**src/rtl/arb_mux4to1.sv**
```systemverilog
// arb_mux4to1: four valid/ready sources merged into one registered sink
// stream by round-robin arbitration; each word is tagged {sel1,sel0}.
module arb_mux4to1 #(
  parameter int WIDTH = 8
) (
  input  logic             clk,
  input  logic             rst,
  input  logic [WIDTH-1:0] in0,
  input  logic [WIDTH-1:0] in1,
  input  logic [WIDTH-1:0] in2,
  input  logic [WIDTH-1:0] in3,
  input  logic             valid0,
  input  logic             valid1,
  input  logic             valid2,
  input  logic             valid3,
  output logic             ready0,
  output logic             ready1,
  output logic             ready2,
  output logic             ready3,
  output logic [WIDTH-1:0] out,
  output logic             out_valid,
  input  logic             out_ready,
  output logic             sel0,
  output logic             sel1
);

  logic [WIDTH-1:0] out_q, out_d;
  logic             vld_q, vld_d;
  logic [1:0]       sel_q, sel_d;
  logic [1:0]       last_q, last_d;

  logic [3:0]       vld_in;
  logic [1:0]       gnt;
  logic             found;
  logic             load;
  logic [3:0]       rdy;
  logic [WIDTH-1:0] gnt_data;

  assign vld_in = {valid3, valid2, valid1, valid0};
  assign load   = !vld_q | out_ready;

  // Search starts just past the last grant and wraps back to it.
  always_comb begin
    found = 1'b0;
    gnt   = last_q;
    for (int k = 1; k <= 4; k++) begin
      if (!found && vld_in[last_q + 2'(k)]) begin
        found = 1'b1;
        gnt   = last_q + 2'(k);
      end
    end
  end

  always_comb begin
    gnt_data = in0;
    unique case (gnt)
      2'd0: gnt_data = in0;
      2'd1: gnt_data = in1;
      2'd2: gnt_data = in2;
      2'd3: gnt_data = in3;
    endcase
  end

  always_comb begin
    rdy = '0;
    if (load && !rst && found)
      rdy[gnt] = 1'b1;
  end

  always_comb begin
    out_d  = out_q;
    vld_d  = vld_q;
    sel_d  = sel_q;
    last_d = last_q;
    if (load) begin
      if (found) begin
        out_d  = gnt_data;
        vld_d  = 1'b1;
        sel_d  = gnt;
        last_d = gnt;
      end else begin
        vld_d  = 1'b0;
      end
    end
  end

  always_ff @(posedge clk) begin
    if (rst) begin
      out_q  <= '0;
      vld_q  <= 1'b0;
      sel_q  <= 2'd0;
      last_q <= 2'd3;
    end else begin
      out_q  <= out_d;
      vld_q  <= vld_d;
      sel_q  <= sel_d;
      last_q <= last_d;
    end
  end

  assign ready0    = rdy[0];
  assign ready1    = rdy[1];
  assign ready2    = rdy[2];
  assign ready3    = rdy[3];
  assign out       = out_q;
  assign out_valid = vld_q;
  assign sel0      = sel_q[0];
  assign sel1      = sel_q[1];

endmodule
```
**config.mk**
```make
export PLATFORM = ihp-sg13g2
export DESIGN_NAME = arb_mux4to1
export DESIGN_NICKNAME = d
export VERILOG_FILES = /design/src/rtl/arb_mux4to1.sv
export SDC_FILE = /design/constraint.sdc
export NUM_CORES = 1
export LEC_CHECK = 0
export BUFFER_PORTS_ARGS = -buffer_cell sg13g2_buf_1
export CORE_MARGIN = 20
export CORE_UTILIZATION = 40
export DETAILED_ROUTE_END_ITERATION = 16
export GPL_TIMING_DRIVEN = 0
export PLACE_DENSITY = 0.75
export SETUP_SLACK_MARGIN = 0.5
export SYNTH_ARGS = -nofsm -noshare
export SYNTH_HDL_FRONTEND = slang
export SYNTH_SLANG_ARGS = --single-unit
```
**constraint.sdc**
```tcl
create_clock -name clk -period 1.22 [get_ports clk]
set_input_delay 0.183 -clock clk [delete_from_list [all_inputs] [get_ports clk]]
set_output_delay 0.183 -clock clk [all_outputs]
set_load 0.005 [all_outputs]
```
**ihp-sg13g2_excerpts/config.mk**
```make
# Excerpt of ihp-sg13g2/config.mk
# A value set with ?= is a default, which the design's own settings replace.
export DONT_USE_CELLS += \
sg13g2_lgcp_1 \
sg13g2_sighold \
sg13g2_slgcp_1 \
sg13g2_dfrbp_2
export MIN_ROUTING_LAYER    ?= Metal2
export MAX_ROUTING_LAYER    ?= Metal5
```
**ihp-sg13g2_excerpts/tech.lef**
```lef
# Excerpt of ihp-sg13g2/lef/sg13g2_tech.lef
LAYER Metal2
  TYPE ROUTING ;
  DIRECTION VERTICAL ;
  PITCH 0.48 ;
  WIDTH 0.20 ;
END Metal2
LAYER Metal3
  TYPE ROUTING ;
  DIRECTION HORIZONTAL ;
  PITCH 0.42 ;
  WIDTH 0.20 ;
END Metal3
LAYER Metal4
  TYPE ROUTING ;
  DIRECTION VERTICAL ;
  PITCH 0.48 ;
  WIDTH 0.20 ;
END Metal4
LAYER Metal5
  TYPE ROUTING ;
  DIRECTION HORIZONTAL ;
  PITCH 0.42 ;
  WIDTH 0.20 ;
END Metal5
# Excerpt of ihp-sg13g2/lef/sg13g2_stdcell.lef
SITE CoreSite
  CLASS CORE ;
  SIZE 0.48 BY 3.78 ;
END CoreSite
```
**ihp-sg13g2_excerpts/setRC.tcl**
```tcl
# Excerpt of ihp-sg13g2/setRC.tcl
# kohm/um and pF/um, for estimates until the routed wires are extracted.
set_layer_rc -layer Metal2 -resistance 2.53519E-03 -capacitance 1.69121E-04
set_layer_rc -layer Metal3 -resistance 1.54329E-03 -capacitance 1.82832E-04
set_layer_rc -layer Metal4 -resistance 6.31424E-04 -capacitance 1.66454E-04
set_layer_rc -layer Metal5 -resistance 6.84051E-04 -capacitance 8.57431E-05
set_wire_rc -signal -resistance 2.07259E-03 -capacitance 1.73072E-04
set_wire_rc -clock -resistance 2.48603E-03 -capacitance 1.44812E-04
```
**ihp-sg13g2_excerpts/cells.lib**
```liberty
/* An excerpt, not the whole library; the values are those that the flow read. Cells: for some kinds
   of gate, the type with the most instances after synthesis (run 1). It also covers part of the
   worst setup path after layout (run 1). Delay tables are given for some arcs of that path. Of an
   arc's conditions, only those that set its delay on the path are kept. The other tables are
   samples, cut to their first index points. Everything else is left out. */
/* ihp-sg13g2/lib/sg13g2_stdcell_typ_1p20V_25C.lib */
library (sg13g2_stdcell_typ_1p20V_25C) {
  delay_model : table_lookup;
  capacitive_load_unit (1,pf);
  leakage_power_unit : "1pW";
  time_unit : "1ns";
  voltage_unit : "1V";
  nom_temperature : 25;
  nom_voltage : 1.2;
  operating_conditions (sg13g2_stdcell_typ_1p20V_25C) {
    process : 1;
    temperature : 25;
    voltage : 1.2;
  }
  lu_table_template (TIMING_DELAY_7x7ds1) {
    variable_1 : input_net_transition;
    variable_2 : total_output_net_capacitance;
  }
  power_lut_template (passive_POWER_7x1ds1) {
    variable_1 : input_transition_time;
  }
  cell (sg13g2_a221oi_1) {
    area : 14.5152;
    cell_leakage_power : 157.856;
    pin (Y) {
      direction : "output";
      function : "!((A1*A2)+(B1*B2)+C1)";
      max_capacitance : 0.3;
      timing () {
        related_pin : "A1";
        timing_sense : negative_unate;
        timing_type : combinational;
        when : "(A2 * B1 * !B2 * !C1)";
        cell_rise (TIMING_DELAY_7x7ds1) {
          index_1 ("0.0186, 0.0966, 0.174, 0.3294, 0.6408, 1.263, 2.5074");
          index_2 ("0.001, 0.0234, 0.039, 0.0648, 0.108, 0.18, 0.3");
          values ( \
            "0.10679, 0.30735, 0.444921, 0.671691, 1.05128, 1.68375, 2.7378", \
            "0.135137, 0.3378, 0.475713, 0.703604, 1.08316, 1.71695, 2.77014", \
            "0.154811, 0.360753, 0.498959, 0.72667, 1.1073, 1.73988, 2.79421", \
            "0.183059, 0.401952, 0.541986, 0.770378, 1.15091, 1.784, 2.83895", \
            "0.219355, 0.471195, 0.61993, 0.854234, 1.2376, 1.87153, 2.92674", \
            "0.256057, 0.574737, 0.74316, 0.998888, 1.39894, 2.04265, 3.09675", \
            "0.29415, 0.717137, 0.92849, 1.22462, 1.67253, 2.3567, 3.43885" \
          );
        }
      }
    }
    pin (A1) {
      direction : "input";
      capacitance : 0.00296655;
    }
    pin (A2) {
      direction : "input";
      capacitance : 0.00300247;
    }
    pin (B1) {
      direction : "input";
      capacitance : 0.00292453;
    }
    pin (B2) {
      direction : "input";
      capacitance : 0.00302059;
    }
    pin (C1) {
      direction : "input";
      capacitance : 0.0028559;
    }
  }
  cell (sg13g2_and2_1) {
    area : 9.072;
    cell_leakage_power : 137.61;
    pin (X) {
      direction : "output";
      function : "(A*B)";
      max_capacitance : 0.3;
    }
    pin (A) {
      direction : "input";
      capacitance : 0.00254256;
    }
    pin (B) {
      direction : "input";
      capacitance : 0.00253612;
    }
  }
  cell (sg13g2_buf_8) {
    area : 23.5872;
    pin (X) {
      direction : "output";
      function : "A";
      max_capacitance : 2.4;
      timing () {
        related_pin : "A";
        timing_sense : positive_unate;
        timing_type : combinational;
        cell_rise (TIMING_DELAY_7x7ds1) {
          index_1 ("0.0186, 0.0966, 0.174, 0.3294, 0.6408, 1.263, 2.5074");
          index_2 ("0.001, 0.1872, 0.312, 0.5184, 0.864, 1.44, 2.4");
          values ( \
            "0.0558704, 0.128711, 0.172578, 0.244419, 0.365035, 0.565099, 0.898737", \
            "0.0936785, 0.167695, 0.211413, 0.283443, 0.403843, 0.604508, 0.938082", \
            "0.118276, 0.194256, 0.23788, 0.309986, 0.430223, 0.630608, 0.964049", \
            "0.153844, 0.234287, 0.277558, 0.348997, 0.468887, 0.668695, 1.00243", \
            "0.202884, 0.292883, 0.335451, 0.406911, 0.526009, 0.725633, 1.05896", \
            "0.269509, 0.377137, 0.419155, 0.489546, 0.608051, 0.806617, 1.13888", \
            "0.359444, 0.487487, 0.536873, 0.606497, 0.725066, 0.923544, 1.25452" \
          );
        }
      }
    }
    pin (A) {
      direction : "input";
      capacitance : 0.00856578;
    }
  }
  cell (sg13g2_dfrbpq_1) {
    area : 48.9888;
    cell_leakage_power : 510.516;
    pin (Q) {
      direction : "output";
      function : "IQ";
      max_capacitance : 0.3;
    }
    pin (CLK) {
      direction : "input";
      capacitance : 0.00276968;
      internal_power () {
        rise_power (passive_POWER_7x1ds1) {
          index_1 ("0.0186, 0.0966, 0.174");
          values ( \
            "0.0110468, 0.0106605, 0.0106869" \
          );
        }
      }
    }
    pin (D) {
      direction : "input";
      capacitance : 0.00141962;
    }
    pin (RESET_B) {
      direction : "input";
      capacitance : 0.00508666;
    }
    ff (IQ,IQN) {
      clear : "RESET_B'";
      clocked_on : "CLK";
      next_state : "D";
    }
  }
}
```
# Word level (Yosys, flattened, before mapping)
# Index checks and enable logic that the tools add are counted.
[op_classes]
multipliers = 0
muxes = 21
n_eq_ne = 3
reduce_logical = 13
addsub = 3
bitwise_logic = 1
n_div = 0
n_shift = 0
magnitude_cmp = 6
[op_table]
columns = ["cell", "n"]
rows = [
  ["one-hot mux 8 bit (4 select lines)", 1],
  ["< comparator 2 x 3 -> 1 bit (second input constant)", 5],
  ["2-to-1 mux 1 bit", 10],
  ["binary-select mux 1 bit (select 2 bit)", 4],
  ["2-to-1 mux 2 bit", 4],
  ["logical AND 1 bit", 6],
  ["logical NOT 1 bit", 5],
  ["adder 2 bit (second input constant)", 2],
  ["equality test 2 bit (second input constant)", 2],
  ["2-to-1 mux 4 bit", 1],
  ["adder 2 x 1 -> 2 bit (second input constant)", 1],
  ["demux 1 bit (select 2 bit)", 1],
  ["equality test 2 x 1 -> 1 bit (second input constant)", 1],
  ["greater-or-equal comparator 2 x 1 -> 1 bit (second input constant)", 1],
  ["logical NOT 2 bit", 1],
  ["AND reduction 2 bit", 1],
  ["OR 1 bit", 1],
]
[word_totals]
ff_bits = 13
rom_bits = 0
memories = 0
input_bits = 39
ramBits = 0
latch_bits = 0
output_inout_bits = 15
elab_cells = 51

# Longest topological paths before layout
# Gate-level depths: netlist (run 1).
[depth]
depth_word = 18
ltp_mapped = 8

# Worst setup path before layout (run 1)
# Ideal clock, no wire load.
[synth_timing]
kind = "register to register"
startpoint = "reg last_q[1]"
endpoint = "reg out_q[2] (netlist: out[2])"
t_arrival_ps = 968
setup_slack_ps = 127
synth_period_minus_slack_ps = 1093
required_ps = 1095
setup_time_ps = 125
stages_incl_launch_ff = 9
path_cell_list = "dfrbpq_1 > nand2b_1 > a21o_2 > buf_8 > nand3b_1 > buf_4 > buf_8 > a221oi_1 > nor3_2"
[synth_via]
elab_chain_cells = 15
elab_cells_between_ends = 31
cone_classes = "add/sub (3); eq/ne (3); mux (17); reduce/logical (8)"
[synth_lines]
columns = ["item", "line", "text"]
rows = [
  ["start, declared", "30", "logic [1:0] last_q, last_d;"],
  ["start signal, assigned", "97", "last_q <= last_d;"],
  ["adder 2 x 1 -> 2 bit", "47, 49", ""],
  ["binary-select mux 1 bit (select 2 bit)", "47", "if (!found && vld_in[last_q + 2'(k)]) begin"],
  ["2-to-1 mux 1 bit (not written as such)", "47", ""],
  ["2-to-1 mux 1 bit", "47", ""],
  ["logical NOT 1 bit", "47", ""],
  ["logical AND 1 bit", "47", ""],
  ["2-to-1 mux 1 bit", "47", ""],
  ["logical NOT 1 bit", "47", ""],
  ["logical AND 1 bit", "47", ""],
  ["2-to-1 mux 1 bit", "47", ""],
  ["logical NOT 1 bit", "47", ""],
  ["logical AND 1 bit", "47", ""],
  ["2-to-1 mux 2 bit", "47", ""],
  ["equality test 2 bit (tied with other cells)", "56", "unique case (gnt)"],
  ["one-hot mux 8 bit (4 select lines)", "56", ""],
  ["end signal, assigned", "94", "out_q <= out_d;"],
  ["end, declared", "27", "logic [WIDTH-1:0] out_q, out_d;"],
]
# Several ways; a longest one is shown, not always the timed one. The select of a mux whose other input is x is not followed.
# A chain may end at the register's enable or synchronous reset.

# Worst setup path after layout (run 1)
# Same ends and word-level chain as after synthesis.

# The excerpt's cells in the synthesized netlist (run 1)
[synth_cell_usage]
columns = ["cell_type", "n", "area_um2"]
rows = [
  ["and2_1", 17, 154.2],
  ["a221oi_1", 16, 232.2],
  ["dfrbpq_1", 13, 636.9],
  ["buf_8", 2, 47.2],
  ["types not in the excerpt (22)", 62, 593.3],
  ["total", 110, 1663.8],
]

# Slew, load and delay along the final worst setup path (run 1)
# Extracted parasitics: loads include the wires, and delays are computed at the effective capacitance, not at the whole load.
[layout_launch]
kind = "register to register"
launch_clk_at_ns = 0.1848
[layout_arcs]
columns = ["cell_type", "pins", "edge_in_out", "wire_delay_in_ns", "in_slew_ns", "fanout", "load_pF", "arc_delay_ns"]
rows = [
  ["dfrbpq_2", "CLK -> Q", "rise -> rise", 0.0000, 0.0889, 4, 0.0179, 0.2277],
  ["nand2b_1", "A_N -> Y", "rise -> rise", 0.0002, 0.0489, 1, 0.0051, 0.0771],
  ["a21o_2", "A1 -> X", "rise -> rise", 0.0000, 0.0457, 1, 0.0098, 0.1143],
  ["buf_8", "A -> X", "rise -> rise", 0.0001, 0.0375, 2, 0.0229, 0.0735],
  ["buf_16", "A -> X", "rise -> rise", 0.0004, 0.0252, 2, 0.0098, 0.0609],
  ["nand3b_1", "C -> Y", "rise -> fall", 0.0001, 0.0168, 1, 0.0101, 0.1150],
  ["buf_4", "A -> X", "fall -> fall", 0.0002, 0.1091, 2, 0.0237, 0.1198],
  ["buf_16", "A -> X", "fall -> fall", 0.0003, 0.0346, 2, 0.0240, 0.0748],
  ["buf_16", "A -> X", "fall -> fall", 0.0004, 0.0209, 3, 0.0190, 0.0674],
  ["buf_2", "A -> X", "fall -> fall", 0.0002, 0.0196, 1, 0.0232, 0.0912],
  ["buf_16", "A -> X", "fall -> fall", 0.0004, 0.0473, 8, 0.0428, 0.0839],
  ["a221oi_1", "A1 -> Y", "fall -> rise", 0.0015, 0.0246, 1, 0.0103, 0.1923],
  ["nor3_2", "C -> Y", "rise -> fall", 0.0002, 0.1944, 1, 0.0054, 0.0664],
]
[layout_path_end]
t_arrival_ns = 1.5532
required_ns = 1.2932
setup_slack_ns = -0.2599

==> flow_summary_export.csv, run 1 <==
group,metric,value,unit
cells_and_area,layout.nets,253,
logic_synthesis,synth.avg_cell_area,15.13,um^2
floorplanning,fp.dieW,104.5,um
sta,setup_viol,14,
setup_path,r2r-end,"out[2]",
logic_synthesis,synth_area,0.001664,mm^2
routing,drt_iter0_drc,95,
flow_run,cap_violations,0,
floorplanning,row_count,16,
clock_network,cts_sinks,13,
clock_network,h-tree-depth,1,
routing,firstDrtPassIters,4,
power,power,1328,uW
cells_and_area,n_antenna_cell,0,
setup_path,worstPathMaxFanout,8,
routing,dr_wl_metal4,330,um
routing,drc,0,
placed_design,place_ws,-0.6070,ns
setup_path,crit_slowest_cell,"dfrbpq_2",
logic_synthesis,seq_area_frac_synth,0.3828,
logic_synthesis,synth.distinct_cells,26,
logic_synthesis,synth-compound-area-share,0.2628,
global_routing,grt_overflow,0,
routing,wl_metal2,3.083,mm
sta,fmax,675.7,MHz
setup_path,worst-path-stages,12,
setup_path,cpMostUsedCell,"buf_16",
logic_synthesis,yosys_warnings,1,
setup_path,path_delay_family,"buffers and inverters",
power,p_leak,0.09553,uW
sta,final_hold_viol_count,0,
routing,vias,1216,
setup_path,critPathBufInv,7,
clock_network,cts_made_buffers,3,
cells_and_area,fillers,171,
routing,wl_per_cell,26.42,um
setup_path,end_kind,"flip-flop",
floorplanning,pin_count,54,
floorplanning,core_area,0.003890,mm^2
setup_path,timing.rr.start,"last_q[1]",
global_routing,track_usage,0.07011,
logic_synthesis,synth_comb_area_leader,"compound AO/OA/AOI/OAI gates",
setup_path,cp_slowest_stage_delay,0.23,ns
setup_path,path_cells,"nand2b_1 -> a21o_2 -> buf_8 -> buf_16 -> nand3b_1 -> buf_4 -> buf_16 -> buf_16 -> buf_2 -> buf_16 -> a221oi_1 -> nor3_2",
clock_network,clockBufferDepth,2,
cells_and_area,syn2layout_area_growth,66.63,%
setup_path,path_class,"flip-flop to flip-flop",
logic_synthesis,synth_xor_area_frac,0,
clock_network,root_buffer,"buf_2",
setup_path,critPathCapture,"out[2]",
setup_path,required,1.29,ns
clock_network,clk_transition_reported_paths,0.09,ns
setup_path,rr_worst_depth,12,
setup_path,critPathArrivalTime,1.55,ns
setup_path,setup.worst_path.start_class,"flip-flop",
sta,max_slew_margin,0.9216,
sta,tns,-2.853,ns
logic_synthesis,synthSimpleGateAreaFrac,0.2617,
sta,tightest_slew,0.1967,ns
logic_synthesis,synth_flop_cell,"dfrbpq_1",
global_routing,grt_pass1_vias,1179,
placed_design,place.port_buffers,53,
sta,fin_crit,1.480,ns
status,violations,"setup timing",
global_routing,grt_pass1_wl,8.215,mm
routing,viasPerCell,5.709,
setup_path,cp-startpoint,"last_q[1]",
logic_synthesis,synth-seq-cells,13,
logic_synthesis,netlist_instances,110,
floorplanning,taps,0,
worst_hold_path,hold_start,"out_ready",
global_routing,antenna_found_initial,0,
sta,drv_fanout,0,
setup_path,reg2reg_slack,-0.26,ns
sta,drv_slew,0,
worst_hold_path,min_path_type,"primary input to flip-flop",
cells_and_area,fin_area,0.002772,mm^2
sta,post-route-period-util,1.213,
sta,fin_ws,-0.2599,ns
placed_design,placed_cell_area,0.002239,mm^2
routing,ant_nets,0,
floorplanning,start_util,0.4277,
floorplanning,die_h,104.5,um
clock_network,cts_tree,"built",
clock_network,insertion_delay,0.18,ns
status,outcome,"finished, violations left",
placed_design,dp_hpwl,4.192,mm
floorplanning,dieArea,0.01092,mm^2
sta,clock_skew,0.003990,ns
sta,rsz0062_at_grt,"true",
power,power_density,478.9,mW/mm^2
power,ir_drop,3288,uV
routing,metal3_length,2.210,mm
global_routing,grt_max_degree,9,
cells_and_area,drive_gt1_frac,0.2160,
logic_synthesis,muxShareOfSynthArea,0.01091,
placed_design,gp_congestion,0.5515,
routing,wirelength,5.628,mm
## worst min path at each step
stage | to | slack (ns) | depth (start not counted)
final | out_valid | 0.23 | 4
after global routing | out_valid | 0.23 | 4
after floorplan | out_valid | 0.24 | 1
after CTS | out[5] | 0.23 | 3
after global placement | out_valid | 0.30 | 2
after detailed placement | sel_q[0] | 0.32 | 2
## tightest hold or removal path, cell delays in order
cell	delay, ns
buf_1	0.05
inv_1	0.05
nand2_1	0.05
a21oi_1	0.05
## cell type report
class / instances / area (um^2) / area share
sequential: 13 / 640.5 / 0.2310
tie: 13 / 94.35 / 0.03403
multi-input combinational: 83 / 948.9 / 0.3423
inverter: 4 / 23.59 / 0.008508
buffer: 9 / 165.1 / 0.05955
clock inverter: 1 / 5.443 / 0.001963
timing repair buffer: 87 / 867.3 / 0.3128
clock buffer: 3 / 27.22 / 0.009817
## repair_timing
item	4_1_cts	5_1_grt
hold buffers	0	0
pin swaps	8	13
gates resized for setup	24	19
setup buffers	14	11
endpoints found under the hold margin	0	0
endpoints found under the setup margin	16	17
## power by group
| group | switching [uW] | total (uW) | internal [uW] |
|---|---|---|---|
| clock network | 103 | 155 | 52.4 |
| registers | 22.2 | 658 | 635 |
| logic | 226 | 515 | 289 |
## metal layers
layer   track usage  part of all wire  vias up
Metal1            -                 -      611
Metal4     0.001818             0.059        2
Metal5            0           0.00071        -
Metal2       0.1941              0.55      548
Metal3      0.09812              0.39       55
## layout by cell type, fill, tap and decap left out, types with 3 or more instances in the layout
| cell type | n |
|---|---|
| nor3_2 | 6 |
| buf_1 | 72 |
| buf_16 | 6 |
| inv_1 | 4 |
| buf_2 | 14 |
| nand2_1 | 3 |
| nor3_1 | 7 |
| a21oi_2 | 4 |
| tiehi | 13 |
| and2_1 | 16 |
| nand2b_1 | 3 |
| o21ai_1 | 13 |
| buf_4 | 3 |
| buf_8 | 4 |
| dfrbpq_1 | 11 |
| a221oi_1 | 16 |
## Yosys cell counts, types with 2 or more instances
library cell	count	area share
a21oi_1	5	0.027
a221oi_1	16	0.14
and2_1	17	0.093
buf_1	5	0.022
buf_8	2	0.028
dfrbpq_1	13	0.38
inv_1	4	0.013
nand2_1	3	0.013
nand2b_1	3	0.016
nand3b_1	2	0.015
nor2b_1	2	0.011
nor3_1	12	0.065
o21ai_1	13	0.071
## stage by stage
step           cells  hold slack [ns]    util
2_1_floorplan    122           0.2357       -
3_3_place_gp     175           0.3023  0.5588
3_5_place_dp     184           0.3198  0.5756
4_1_cts          202           0.2313  0.6549
5_1_grt          213           0.2284  0.7127
6_report         213           0.2296  0.7127
## kinds of logic after synthesis
| kind of cell | after synthesis |
|---|---|
| and+or+nand+nor | 45 |
| AOI/OAI and AO/OA | 37 |
| DFF | 13 |
| buffers and inverters | 13 |
| muxes | 1 |
| other | 1 |
## state kept, by name (all words and copies together), names as in the netlist
signal	cells
out_valid	1
last_q	2
out	8
sel_q	2
Power figures use the tool's default switching activity.
==> run 2: changes to the inputs <==
--- a/config.mk
+++ b/config.mk
@@ -5,12 +5,13 @@
 export SDC_FILE = /design/constraint.sdc
 export NUM_CORES = 1
 export LEC_CHECK = 0
+export ABC_AREA = 1
 export BUFFER_PORTS_ARGS = -buffer_cell sg13g2_buf_1
 export CORE_MARGIN = 20
 export CORE_UTILIZATION = 40
 export DETAILED_ROUTE_END_ITERATION = 16
 export GPL_TIMING_DRIVEN = 0
-export PLACE_DENSITY = 0.75
+export PLACE_DENSITY = 0.71
 export SETUP_SLACK_MARGIN = 0.5
 export SYNTH_ARGS = -nofsm -noshare
 export SYNTH_HDL_FRONTEND = slang
==> run 2 against run 1 <==
Net effect:
- the run still ends with setup timing unresolved
- setup slack worse by 0.23 ns
- hold slack better by 0.032 ns
- critical endpoint is now ready0
- utilization is 1.5 points lower
- sequential share of layout area is 4.4 points lower
- clock skew is 0.0032 ns higher
- non-clock buffer count is 5 higher
- first-iteration DRC count is 6.3% lower
- via count is 21% higher
==> flow_summary_export.csv, run 2 <==
group,metric,value,unit
routing,viasPerCell,5.191,
logic_synthesis,synth_top_area_frac,0.3052,
cells_and_area,multi_input_area,0.001344,mm^2
setup_path,rr_worst_depth,18,
cells_and_area,fillers,243,
setup_path,critPathArrivalTime,1.52,ns
cells_and_area,layout_commonest_cell,"buf_1",
logic_synthesis,seq_area_frac_synth,0.3052,
global_routing,track_usage,0.06502,
routing,vias,1469,
sta,final_hold_viol_count,0,
sta,fmax,586.1,MHz
sta,post-route-period-util,1.398,
sta,drv_slew,0,
setup_path,path_class,"flip-flop to output pin",
routing,firstDrtPassIters,4,
sta,max_slew_margin,0.9158,
sta,rsz0062_at_grt,"true",
logic_synthesis,synth_flop_cell,"dfrbpq_1",
setup_path,cp-startpoint,"last_q[0]",
setup_path,cp_slowest_stage_delay,0.20,ns
clock_network,cts_tree,"built",
logic_synthesis,netlist_top_cells_area,"dfrbpq_1, nand3_1, nand2_1",
routing,wirelength,6.461,mm
global_routing,grt_max_degree,9,
cells_and_area,n_antenna_cell,0,
sta,fin_crit,1.706,ns
flow_run,cap_violations,0,
logic_synthesis,synth_area,0.002087,mm^2
logic_synthesis,yosysMostFrequentCell,"nand2_1",
setup_path,crit_slowest_cell,"dfrbpq_2",
clock_network,root_buffer,"buf_4",
floorplanning,fp.dieW,112.2,um
floorplanning,pin_count,54,
setup_path,timing.rr.start,"last_q[0]",
setup_path,required,1.04,ns
worst_hold_path,hold_start,"rst",
placed_design,place_ws,-0.7839,ns
logic_synthesis,synth_top_area_cell,"dfrbpq_1",
cells_and_area,final-seq-area,638.7,um^2
sta,tns,-6.081,ns
global_routing,grt_pass1_vias,1409,
floorplanning,taps,0,
cells_and_area,layout.nets,323,
routing,ant_nets,0,
clock_network,h-tree-depth,1,
setup_path,reg2reg_slack,-0.48,ns
placed_design,gp_congestion,0.5777,
placed_design,placed_cell_area,0.002660,mm^2
clock_network,insertion_delay,0.18,ns
worst_hold_path,hold_depth,3,
status,violations,"setup timing",
clock_network,clk_transition_reported_paths,0.05,ns
logic_synthesis,synth.distinct_cells,21,
sta,hold_slack,0.2613,ns
floorplanning,start_util,0.4259,
cells_and_area,drive_gt1_frac,0.2686,
global_routing,grt_overflow,0,
global_routing,antenna_found_initial,0,
setup_path,end_kind,"output pin",
clock_network,cts_made_buffers,3,
floorplanning,dieArea,0.01259,mm^2
floorplanning,core_area,0.004899,mm^2
worst_hold_path,min_path_type,"primary input to flip-flop",
logic_synthesis,netlist_instances,172,
floorplanning,die_h,112.2,um
cells_and_area,largest_reg_flops,8,
sta,setup_viol,17,
setup_path,setup.worst_path.start_class,"flip-flop",
sta,fin_ws,-0.4861,ns
setup_path,path_cells,"buf_16 -> buf_16 -> xnor2_1 -> nand2_2 -> nand2_2 -> buf_1 -> nand2b_1 -> nand2_2 -> buf_8 -> buf_8 -> buf_16 -> nor3_2 -> buf_2",
routing,wl_per_cell,22.83,um
cells_and_area,fin_area,0.003420,mm^2
clock_network,cts_sinks,13,
logic_synthesis,synth-seq-cells,13,
placed_design,dp_hpwl,4.419,mm
cells_and_area,layout_common_cells,"buf_1, nand3_1, nand2_1",
sta,tightest_slew,0.2112,ns
sta,clock_skew,0.007166,ns
global_routing,grt_pass1_wl,9.036,mm
sta,drv_fanout,0,
logic_synthesis,ys_top_cells_by_count,"nand2_1, nand3_1, nor2b_1",
placed_design,place.port_buffers,53,
status,outcome,"finished, violations left",
floorplanning,row_count,18,
routing,drc,0,
routing,drt_iter0_drc,89,
setup_path,worstPathMaxFanout,8,
logic_synthesis,yosys_warnings,1,
logic_synthesis,synth.avg_cell_area,12.13,um^2
cells_and_area,syn2layout_area_growth,63.91,%
clock_network,clockBufferDepth,2,
-- run 2: cell types whose count changed after synthesis, moves of 10 or more --
| cell | delta |
|---|---|
| nand3_1 | +29 |
| nand2_1 | +28 |
| and2_1 | -17 |
| nor2b_1 | +17 |
| a221oi_1 | -16 |
| a21oi_1 | +13 |
| o21ai_1 | -13 |
| nor2_1 | +11 |
| nand2_2 | +10 |
| nor3_1 | -10 |
-- run 2: critical path, delay by kind of cell (launching register included) --
family | cells | cell delay, ns
simple gates | 5 | 0.43
xor+xnor | 1 | 0.12
buf+inv | 7 | 0.58
flops | 1 | 0.20
-- run 2: kinds of logic after synthesis --
logic type | share of synthesized area
flops | 0.3052
buf+inv | 0.09304
simple gates | 0.4852
other cells | 0.003478
compound gates | 0.08522
xor+xnor | 0.02783
-- run 2: area by class of cell --
type	count	area share
Timing Repair Buffer	95	0.3050
Buffer	6	0.04668
Inverter	14	0.02653
Sequential cell	13	0.1867
Multi-Input combinational cell	138	0.3931
Tie cell	13	0.02759
Clock inverter	1	0.001592
Clock buffer	3	0.01273
-- run 2: layer usage --
layer	GRT usage	wire, um	vias up
Metal4	0	409	0
Metal5	0	0	-
Metal3	0.09589	2716	63
Metal1	-	-	771
Metal2	0.1746	3335	635
-- run 2: final timing paths --
| kind | end |
|---|---|
| setup / recovery | ready0 |
| hold / removal | out[7] |
| setup reg to reg | out[3] |
| hold reg to reg | sel_q[0] |
-- run 2: stage by stage --
stage                     std cells    util
final                           283  0.6981
after floorplan                 184       -
after detailed placement        245  0.5430
after global placement          237  0.5311
after CTS                       278  0.6430
after global routing            283  0.6981
-- run 2: timing repair --
item | in CTS | in global routing
hold buffers | 0 | 0
endpoints found under the setup margin | 17 | 17
setup buffers | 29 | 5
hold endpoints to repair | 0 | 0
pin swaps | 15 | 13
resized for setup | 36 | 30
Power of run 2 is not shown: default switching activity piles up to over one toggle a cycle in this logic, so the estimate is an artifact.
==> run 3: changes to the inputs <==
--- a/config.mk
+++ b/config.mk
@@ -11,6 +11,7 @@
 export CORE_UTILIZATION = 40
 export DETAILED_ROUTE_END_ITERATION = 16
 export GPL_TIMING_DRIVEN = 0
+export MAX_ROUTING_LAYER = Metal4
 export PLACE_DENSITY = 0.71
 export SETUP_SLACK_MARGIN = 0.5
 export SYNTH_ARGS = -nofsm -noshare
==> run 3 against run 2 <==
Net effect:
- the flow still finishes with violations (setup timing)
- die area did not move
- register-to-register slack got worse by 0.02 ns
- wire length decreased by 0.34%
- clock skew is essentially flat
- sequential share of layout area unchanged
- critical path depth increased by 5
- global-route usage rose by 2.6 points
- via count fell by 1.0%
- hold slack better by 0.0032 ns
- largest cell class unchanged
- cell area unchanged
- count of clock-buffer cells in the layout stayed put
- critical path type is now flip-flop to flip-flop
==> flow_summary_export.csv, run 3 (synthesized netlist as in run 2, its figures left out) <==
group,metric,value,unit
routing,wl_metal2,3.406,mm
sta,tightest_slew,0.1983,ns
floorplanning,taps,0,
placed_design,gp_congestion,0.7222,
global_routing,grt.metal3_usage,0.09589,
global_routing,track_usage,0.09064,
clock_network,cts_tree,"built",
cells_and_area,drive_gt1_frac,0.2686,
status,violations,"setup timing",
setup_path,path_class,"flip-flop to flip-flop",
global_routing,antenna_found_initial,0,
global_routing,grt_max_degree,9,
placed_design,place.port_buffers,53,
routing,wl_per_cell,22.75,um
cells_and_area,layout_common_cells,"buf_1, nand3_1, nand2_1",
global_routing,top_usage_layer,"Metal2",
sta,fin_ws,-0.5043,ns
routing,wirelength,6.439,mm
floorplanning,dieArea,0.01259,mm^2
cells_and_area,n_antenna_cell,0,
setup_path,crit_slowest_cell,"dfrbpq_2",
clock_network,cts_sinks,13,
floorplanning,start_util,0.4259,
routing,vias,1454,
flow_run,cap_violations,0,
setup_path,cp-startpoint,"last_q[0]",
setup_path,required,1.28,ns
status,outcome,"finished, violations left",
global_routing,use_metal2,0.1743,
setup_path,critPathArrivalTime,1.79,ns
global_routing,grt_pass1_wl,9.057,mm
setup_path,timing.rr.start,"last_q[0]",
clock_network,clk_transition_reported_paths,0.05,ns
global_routing,grt_overflow,0,
sta,final_hold_viol_count,0,
clock_network,root_buffer,"buf_4",
worst_hold_path,hold_start,"out_ready",
floorplanning,die_h,112.2,um
routing,metal3_length,2.710,mm
clock_network,insertion_delay,0.18,ns
worst_hold_path,min_path_type,"primary input to flip-flop",
sta,max_slew_margin,0.9209,
setup_path,cpMostUsedCell,"buf_1",
sta,setup_viol,17,
routing,firstDrtPassIters,4,
routing,dr_wl_metal4,322,um
routing,drt_iter0_drc,81,
cells_and_area,layout_commonest_cell,"buf_1",
floorplanning,pin_count,54,
routing,drc,0,
cells_and_area,largest_reg_flops,8,
cells_and_area,finish.utilization,0.6981,
setup_path,path_cells,"buf_16 -> buf_16 -> xnor2_1 -> nand2_2 -> nand2_2 -> buf_1 -> nand2b_1 -> nand2_2 -> nor2_2 -> buf_1 -> buf_1 -> buf_1 -> buf_1 -> buf_1 -> nand2_2 -> nand3_1 -> nor2b_2 -> nor2b_1",
sta,drv_fanout,0,
sta,clock_skew,0.007522,ns
routing,viasPerCell,5.138,
clock_network,cts_made_buffers,3,
setup_path,worstPathMaxFanout,8,
setup_path,critPathBufInv,8,
clock_network,h-tree-depth,1,
sta,fmax,580.0,MHz
cells_and_area,layout.nets,323,
floorplanning,core_area,0.004899,mm^2
sta,drv_slew,0,
sta,rsz0062_at_grt,"true",
setup_path,path_delay_family,"simple AND/OR/NAND/NOR gates",
clock_network,clockBufferDepth,2,
setup_path,cp_slowest_stage_delay,0.20,ns
sta,fin_crit,1.724,ns
setup_path,setup.worst_path.start_class,"flip-flop",
floorplanning,fp.dieW,112.2,um
routing,ant_nets,0,
placed_design,dp_hpwl,4.419,mm
global_routing,metal4_usage,0,
setup_path,end_kind,"flip-flop",
sta,post-route-period-util,1.413,
cells_and_area,syn2layout_area_growth,63.91,%
global_routing,grt_pass1_vias,1417,
floorplanning,row_count,18,
-- run 3: cell counts in the layout (fill, tap and decap cells not counted) --
No cell type changed its count.
-- run 3: final cells by class --
type,count,area [um^2]
plain buffers,6,159.7
flip-flops and latches,13,638.7
clock buffers,3,43.55
repair buffers,95,1043
tie cells,13,94.35
multi-input cells,138,1344
fillers,243,1479
clock inverters,1,5.443
inverters,14,90.72
-- run 3: timing repair --
action	in CTS	in global routing
cloned	0	0
setup buffers	29	5
pin swaps	15	13
hold buffers	0	0
resized for setup	36	30
endpoints found under the setup margin	17	17
hold endpoints to repair	0	0
-- run 3: metal layers --
layer | vias to the layer above | share of wire
Metal1 | 771 | -
Metal2 | 629 | 0.53
Metal3 | 54 | 0.42
Metal4 | 0 | 0.050
Metal5 | - | 0
-- run 3: per-stage QoR --
stage	hold slack (ns)	std cells	setup slack [ns]	TNS [ns]	instance area (um^2)
after global placement	0.2947	237	-0.3595	-3.808	2602
after CTS	0.2586	278	-0.3690	-4.579	3150
after detailed placement	0.2967	245	-0.7839	-9.993	2660
after floorplan	0.2914	184	-0.1208	-0.9547	2217
after global routing	0.2742	283	-0.6272	-7.901	3420
final	0.2645	283	-0.5043	-6.103	3420
-- run 3: worst register-to-register path, stage delays in order (launching register included) --
cell	delay [ns]
dfrbpq_2	0.20
buf_16	0.08
buf_16	0.07
xnor2_1	0.12
nand2_2	0.09
nand2_2	0.06
buf_1	0.09
nand2b_1	0.09
nand2_2	0.10
nor2_2	0.13
buf_1	0.10
buf_1	0.07
buf_1	0.06
buf_1	0.07
buf_1	0.09
nand2_2	0.06
nand3_1	0.05
nor2b_2	0.04
nor2b_1	0.05
-- run 3: path summary, 6_finish.rpt --
check             slack [ns]  cells after the start         to
setup reg to reg       -0.50                     18     out[3]
setup / recovery       -0.50                     18     out[3]
hold reg to reg         0.31                      2   sel_q[0]
hold / removal          0.26                      3  out_valid
Power of run 3 is left out for the same reason.
